**src/rtl/mac3_pkg.sv**
```systemverilog
// Shared types and default widths for the mac3_stream sliding-window arithmetic unit.
package mac3_pkg;

  localparam int unsigned DATA_W_DEF = 32;
  localparam int unsigned CNT_W_DEF  = 16;
  localparam int unsigned MODE_W     = 2;

  typedef enum logic [MODE_W-1:0] {
    MODE_MAC  = 2'b00,
    MODE_MSC  = 2'b01,
    MODE_ADD3 = 2'b10,
    MODE_MUL  = 2'b11
  } mode_e;

  typedef enum logic [1:0] {
    FILL0 = 2'b00,
    FILL1 = 2'b01,
    RUN   = 2'b10
  } fill_e;

endpackage

```
**src/rtl/mac3_alu.sv**
```systemverilog
// Combinational f(a,b,c,mode) with overflow/underflow detection.
// MAC3_SAT_EN: clamp the result on overflow/underflow instead of wrapping.
module mac3_alu
  import mac3_pkg::*;
#(
  parameter int unsigned WIDTH = DATA_W_DEF
) (
  input  logic [WIDTH-1:0] a_i,
  input  logic [WIDTH-1:0] b_i,
  input  logic [WIDTH-1:0] c_i,
  input  mode_e            mode_i,
  output logic [WIDTH-1:0] result_o,
  output logic             ovf_o
);

  localparam int unsigned FULL_W = 2 * WIDTH + 1;

  logic [FULL_W-1:0] a_x, b_x, c_x, prod, full;
  logic              under, over;

  assign a_x  = FULL_W'(a_i);
  assign b_x  = FULL_W'(b_i);
  assign c_x  = FULL_W'(c_i);
  assign prod = a_x * b_x;

  // Subtraction wraps modulo 2^FULL_W; its low WIDTH bits are still the modular result.
  always_comb begin
    full = prod;
    unique case (mode_i)
      MODE_MAC:  full = prod + c_x;
      MODE_MSC:  full = prod - c_x;
      MODE_ADD3: full = a_x + b_x + c_x;
      MODE_MUL:  full = prod;
      default:   full = prod;
    endcase
  end

  assign under = (mode_i == MODE_MSC) && (prod < c_x);
  assign over  = !under && (full[FULL_W-1:WIDTH] != '0);
  assign ovf_o = under || over;

`ifdef MAC3_SAT_EN
  always_comb begin
    result_o = full[WIDTH-1:0];
    if (under) begin
      result_o = '0;
    end else if (over) begin
      result_o = '1;
    end
  end
`else
  assign result_o = full[WIDTH-1:0];
`endif

endmodule

```
**src/rtl/mac3_stream.sv**
```systemverilog
// Streaming sliding-window unit: emits f(a,b,c) for each beat completing a run of >=3
// back-to-back valid beats. Optional MAC3_SAT_EN selects saturating results in mac3_alu.
module mac3_stream
  import mac3_pkg::*;
#(
  parameter int unsigned WIDTH = DATA_W_DEF,
  parameter int unsigned CNT_W = CNT_W_DEF
) (
  input  logic              clk,
  input  logic              rst,
  input  logic              in_valid,
  output logic              in_ready,
  input  logic [WIDTH-1:0]  in_data,
  input  logic [MODE_W-1:0] mode,
  output logic              out_valid,
  input  logic              out_ready,
  output logic [WIDTH-1:0]  out_data,
  output logic              out_ovf,
  output logic [CNT_W-1:0]  run_len
);

  localparam logic [CNT_W-1:0] RUN_MAX = '1;

  fill_e             state_q, state_d;
  logic [WIDTH-1:0]  a_q, a_d, b_q, b_d;
  logic              out_valid_q, out_valid_d;
  logic [WIDTH-1:0]  out_data_q, out_data_d;
  logic              out_ovf_q, out_ovf_d;
  logic [CNT_W-1:0]  run_len_q, run_len_d;
  logic              accept, brk, load;
  logic [WIDTH-1:0]  alu_result;
  logic              alu_ovf;

  assign in_ready = !out_valid_q || out_ready;
  assign accept   = in_valid && in_ready;
  assign brk      = in_ready && !in_valid;

  mac3_alu #(.WIDTH(WIDTH)) u_alu (
    .a_i      (a_q),
    .b_i      (b_q),
    .c_i      (in_data),
    .mode_i   (mode_e'(mode)),
    .result_o (alu_result),
    .ovf_o    (alu_ovf)
  );

  always_ff @(posedge clk or posedge rst) begin
    if (rst) begin
      state_q     <= FILL0;
      a_q         <= '0;
      b_q         <= '0;
      out_valid_q <= 1'b0;
      out_data_q  <= '0;
      out_ovf_q   <= 1'b0;
      run_len_q   <= '0;
    end else begin
      state_q     <= state_d;
      a_q         <= a_d;
      b_q         <= b_d;
      out_valid_q <= out_valid_d;
      out_data_q  <= out_data_d;
      out_ovf_q   <= out_ovf_d;
      run_len_q   <= run_len_d;
    end
  end

  // Window fill / run FSM plus output register and run counter.
  always_comb begin
    state_d     = state_q;
    a_d         = a_q;
    b_d         = b_q;
    out_valid_d = out_valid_q;
    out_data_d  = out_data_q;
    out_ovf_d   = out_ovf_q;
    run_len_d   = run_len_q;
    load        = 1'b0;

    if (accept) begin
      unique case (state_q)
        FILL0: begin
          a_d     = in_data;
          state_d = FILL1;
        end
        FILL1: begin
          b_d     = in_data;
          state_d = RUN;
        end
        RUN: begin
          load = 1'b1;
          a_d  = b_q;
          b_d  = in_data;
        end
        default: state_d = FILL0;
      endcase
    end else if (brk) begin
      state_d   = FILL0;
      run_len_d = '0;
    end

    // A load with out_ready=1 overwrites the drained result without a bubble.
    if (load) begin
      out_valid_d = 1'b1;
      out_data_d  = alu_result;
      out_ovf_d   = alu_ovf;
      if (run_len_q != RUN_MAX) begin
        run_len_d = run_len_q + CNT_W'(1);
      end
    end else if (out_ready) begin
      out_valid_d = 1'b0;
    end
  end

  assign out_valid = out_valid_q;
  assign out_data  = out_data_q;
  assign out_ovf   = out_ovf_q;
  assign run_len   = run_len_q;

endmodule

```
**config.mk**
```make
export PLATFORM = asap7
export DESIGN_NAME = mac3_stream
export DESIGN_NICKNAME = d
export VERILOG_FILES = /design/src/rtl/mac3_pkg.sv /design/src/rtl/mac3_alu.sv /design/src/rtl/mac3_stream.sv
export SDC_FILE = /design/constraint.sdc
export NUM_CORES = 2
export LEC_CHECK = 0
export ABC_AREA = 1
export BUFFER_PORTS_ARGS = -buffer_cell BUFx4_ASAP7_75t_R
export CAP_MARGIN = 20
export CORE_MARGIN = 0.5
export CORE_UTILIZATION = 45
export CORNER = WC
export CTS_BUF_LIST = BUFx16f_ASAP7_75t_R
export DETAILED_ROUTE_END_ITERATION = 7
export GPL_TIMING_DRIVEN = 0
export SLEW_MARGIN = 40
export SYNTH_ARGS = -nofsm -noshare
export SYNTH_HDL_FRONTEND = slang
export SYNTH_SLANG_ARGS = --single-unit
```
**constraint.sdc**
```tcl
# times in ps, capacitances in fF
create_clock -name clk -period 1840 [get_ports clk]
set_clock_uncertainty 15 [all_clocks]
set_input_delay 368 -clock clk [delete_from_list [all_inputs] [get_ports clk]]
set_output_delay 368 -clock clk [all_outputs]
set_load 2 [all_outputs]
```
==> impl_metrics.env <==
export IMPL_violations="negative setup slack"
export IMPL_grt_pass1_wl_mm=33.20
export IMPL_grt_max_degree=25
export IMPL_syn_inst=7421
export IMPL_coreArea_um2=1662
export IMPL_synthArstFlopShare_pct=100.0
export IMPL_slew_headroom_pct=41.98
export IMPL_area_sequential_um2=43.97
export IMPL_dp_hpwl_mm=19.80
export IMPL_setup_worst_path_end_class="flip-flop"
export IMPL_insertion_delay_ps=88
export IMPL_critPathLaunchType="flip-flop"
export IMPL_cts_tree="done"
export IMPL_clock_fmax_mhz=506.6
export IMPL_yosys_warnings=1
export IMPL_wl_mm=22.71
export IMPL_vias=59501
export IMPL_die_width_um=41.84
export IMPL_r2r_start="a_q[12]$_DFFE_PP0P_"
export IMPL_grt_use_m2_pct=36.03
export IMPL_antenna_cells=0
export IMPL_status="finished, violations left"
export IMPL_ys_seq_elements=116
export IMPL_crit_type="reg2reg"
export IMPL_grtUsagem4_pct=6.015
export IMPL_wl_per_cell_um=2.731
export IMPL_dieArea_um2=1751
export IMPL_track_usage_pct=15.72
export IMPL_cp_arrival_ps=2007
export IMPL_rows=151
export IMPL_hold_buffers=0
export IMPL_drtPass1Iterations=5
export IMPL_finalSetupViolCount=4
export IMPL_cts_sinks=116
export IMPL_synth_top_area_share_pct=23.76
export IMPL_layout_nets=8836
export IMPL_slew_violations=0
export IMPL_reg2reg_depth=45
export IMPL_area_growth_syn_to_layout_pct=9.266
export IMPL_start_util_pct=45.17
export IMPL_cts_max_path_buffers=2
export IMPL_hold_depth=1
export IMPL_drtIter0Drc=1198
export IMPL_yosysSeqAreaShare_pct=5.857
export IMPL_hold_class="reg2reg"
export IMPL_final_cell_mix="INVx1 (2,034), NOR2x1 (1,424), FAx1 (874), NAND2x1 (436), XOR2x2 (373)"
export IMPL_synth_avg_cell_area_um2=0.1012
export IMPL_worst_pin_slew_ps=185.7
export IMPL_cpMostUsedCell="FAx1"
export IMPL_synthFlopType="DFFASRHQNx1"
export IMPL_drive_gt1_share_pct=21.68
export IMPL_cpPeakStageDelay_ps=124
export IMPL_finalSetupTns_ps=-223.9
export IMPL_htreeDepth=4
export IMPL_io_pins=89
export IMPL_layout_commonest_cell="INVx1"
export IMPL_use_m3_pct=31.38
export IMPL_yosysTopAreaCell="FAx1"
export IMPL_cap_violations=0
export IMPL_hold_viol=0
export IMPL_r2r_end="out_ovf$_DFFE_PP0P_"
export IMPL_synth_area_leaders="FAx1 (24%), NOR2x1 (17%), INVx1 (12%)"
export IMPL_finalCriticalPeriod_ps=1974
export IMPL_rsz0062_at_grt="yes"
export IMPL_numCtsBuffers=17
export IMPL_hold_path_end="out_data[12]$_DFFE_PP0P_"
export IMPL_drc_errors=0
export IMPL_synth_distinct_cells=41
export IMPL_multi_input_area_um2=594.0
export IMPL_crit_path_max_fanout=10
export IMPL_cp_slowest_cell="FAx1"
export IMPL_grt_busiest_layer="M2"
export IMPL_die_h_um=41.84
export IMPL_antenna_left=0
export IMPL_grt_pass1_vias=54561
export IMPL_setup_slack_ps=-133.9
export IMPL_crit_required_ps=1873
export IMPL_clk_pin_slew_worst_paths_ps=18
export IMPL_io_buffer_count=69
export IMPL_gp_congestion=0.6681
export IMPL_hp_start="out_data[12]$_DFFE_PP0P_"
export IMPL_vias_per_cell=7.156
export IMPL_fill_cells=9456
export IMPL_post_route_period_util_pct=107.3
export IMPL_syn_cell_area_um2=750.7
export IMPL_cts_root_buf="BUFx16f"
export IMPL_r2r_slack_ps=-134
export IMPL_grt_overflow=0
export IMPL_timing_hold_ws_ps=67.58
==> layout make-up <==
cell class	count	share of cell area, %
Tap cell	378	1.344
Sequential cell	116	5.361
Clock inverter	15	0.1386
Tie cell	116	0.6185
Clock buffer	17	0.6647
Buffer	314	4.196
Timing Repair Buffer	373	4.024
Inverter	2086	11.25
Multi-Input combinational cell	4900	72.41
==> stage by stage <==
stage,setup slack [ps],cell area [µm²],cells,util (%)
after global placement,-373.0,774.5,7983,46.60
after detailed placement,-384.3,778.0,8014,46.81
after global routing,-200.1,820.3,8315,49.35
after floorplan,-75.76,756.5,7536,-
after CTS,-87.00,818.8,8300,49.26
final,-133.9,820.3,8315,49.35
==> synth_stat cells (4+ instances only) <==
cell	n
OR2x2	15
AOI21x1	267
AO221x1	11
NOR3x1	27
OR4x1	4
NAND3x1	67
XNOR2x2	41
INVx2	8
OAI21x1	259
AO22x1	6
OR3x1	44
NOR2x2	8
AO32x1	36
AOI211x1	5
AND2x2	345
DFFASRHQNx1	116
FAx1	874
AND4x1	18
NOR2x1	1436
NAND2x2	10
OA21x2	48
MAJx2	22
XOR2x2	373
OA211x2	46
NAND2x1	456
BUFx2	315
AO21x1	350
INVx1	2076
AND3x1	102
AOI22x1	21
==> registers in the layout, indices dropped and copies added (netlist names) <==
signal,cells
out_data,32
out_ovf,1
run_len,16
state_q,2
a_q,32
out_valid,1
b_q,32
==> kinds of logic (layout without fill, tap and decap cells) <==
logic type / after synthesis / after routing / share of synthesized area [%]
AND/OR/NAND/NOR: 2535 / 2535 / 30.65
buffers and inverters: 2404 / 2805 / 15.33
AO/OA/AOI/OAI: 1054 / 1054 / 15.14
adder cells (fa/ha/maj): 896 / 896 / 24.15
XOR/XNOR: 415 / 415 / 8.868
flip-flops: 116 / 116 / 5.857
other: 1 / 116 / 0.005826
==> worst max-delay path, delay by kind of cell (launching register included) <==
| family | cells | cell delay (ps) |
|---|---|---|
| buf+inv | 16 | 576 |
| xor+xnor | 2 | 125 |
| compound gates | 9 | 288 |
| simple gates | 11 | 300 |
| flops | 1 | 84 |
| fa+ha+maj | 7 | 530 |
==> per-layer routing <==
metal / up-vias / wire [µm] / share of wire, %
M2: 34124 / 7467 / 33
M6: 6 / 4 / 0.018
M4: 352 / 3540 / 16
M1: 20567 / - / -
M7: - / 4 / 0.018
M5: 14 / 796 / 3.5
M3: 4438 / 10900 / 48
==> worst max path at each step <==
| stage | start | end | slack [ps] | cells past startpoint |
|---|---|---|---|---|
| after floorplan | b_q[2]$_DFFE_PP0P_ | out_ovf$_DFFE_PP0P_ | -76 | 39 |
| after global placement | b_q[3]$_DFFE_PP0P_ | out_ovf$_DFFE_PP0P_ | -373 | 42 |
| after detailed placement | b_q[12]$_DFFE_PP0P_ | out_ovf$_DFFE_PP0P_ | -384 | 43 |
| after CTS | b_q[3]$_DFFE_PP0P_ | out_ovf$_DFFE_PP0P_ | -87 | 43 |
| after global routing | b_q[3]$_DFFE_PP0P_ | out_ovf$_DFFE_PP0P_ | -200 | 43 |
| final | a_q[12]$_DFFE_PP0P_ | out_ovf$_DFFE_PP0P_ | -134 | 45 |
==> what timing repair did <==
| action | in CTS | in global routing |
|---|---|---|
| resized for setup | 504 | 9 |
| pin swaps | 274 | 36 |
| gates cloned | 1 | 0 |
| setup endpoints to repair | 15 | 11 |
| setup buffers | 257 | 14 |
Power is not shown: default switching activity piles up to over one toggle a cycle in this logic, so the estimate is an artifact.
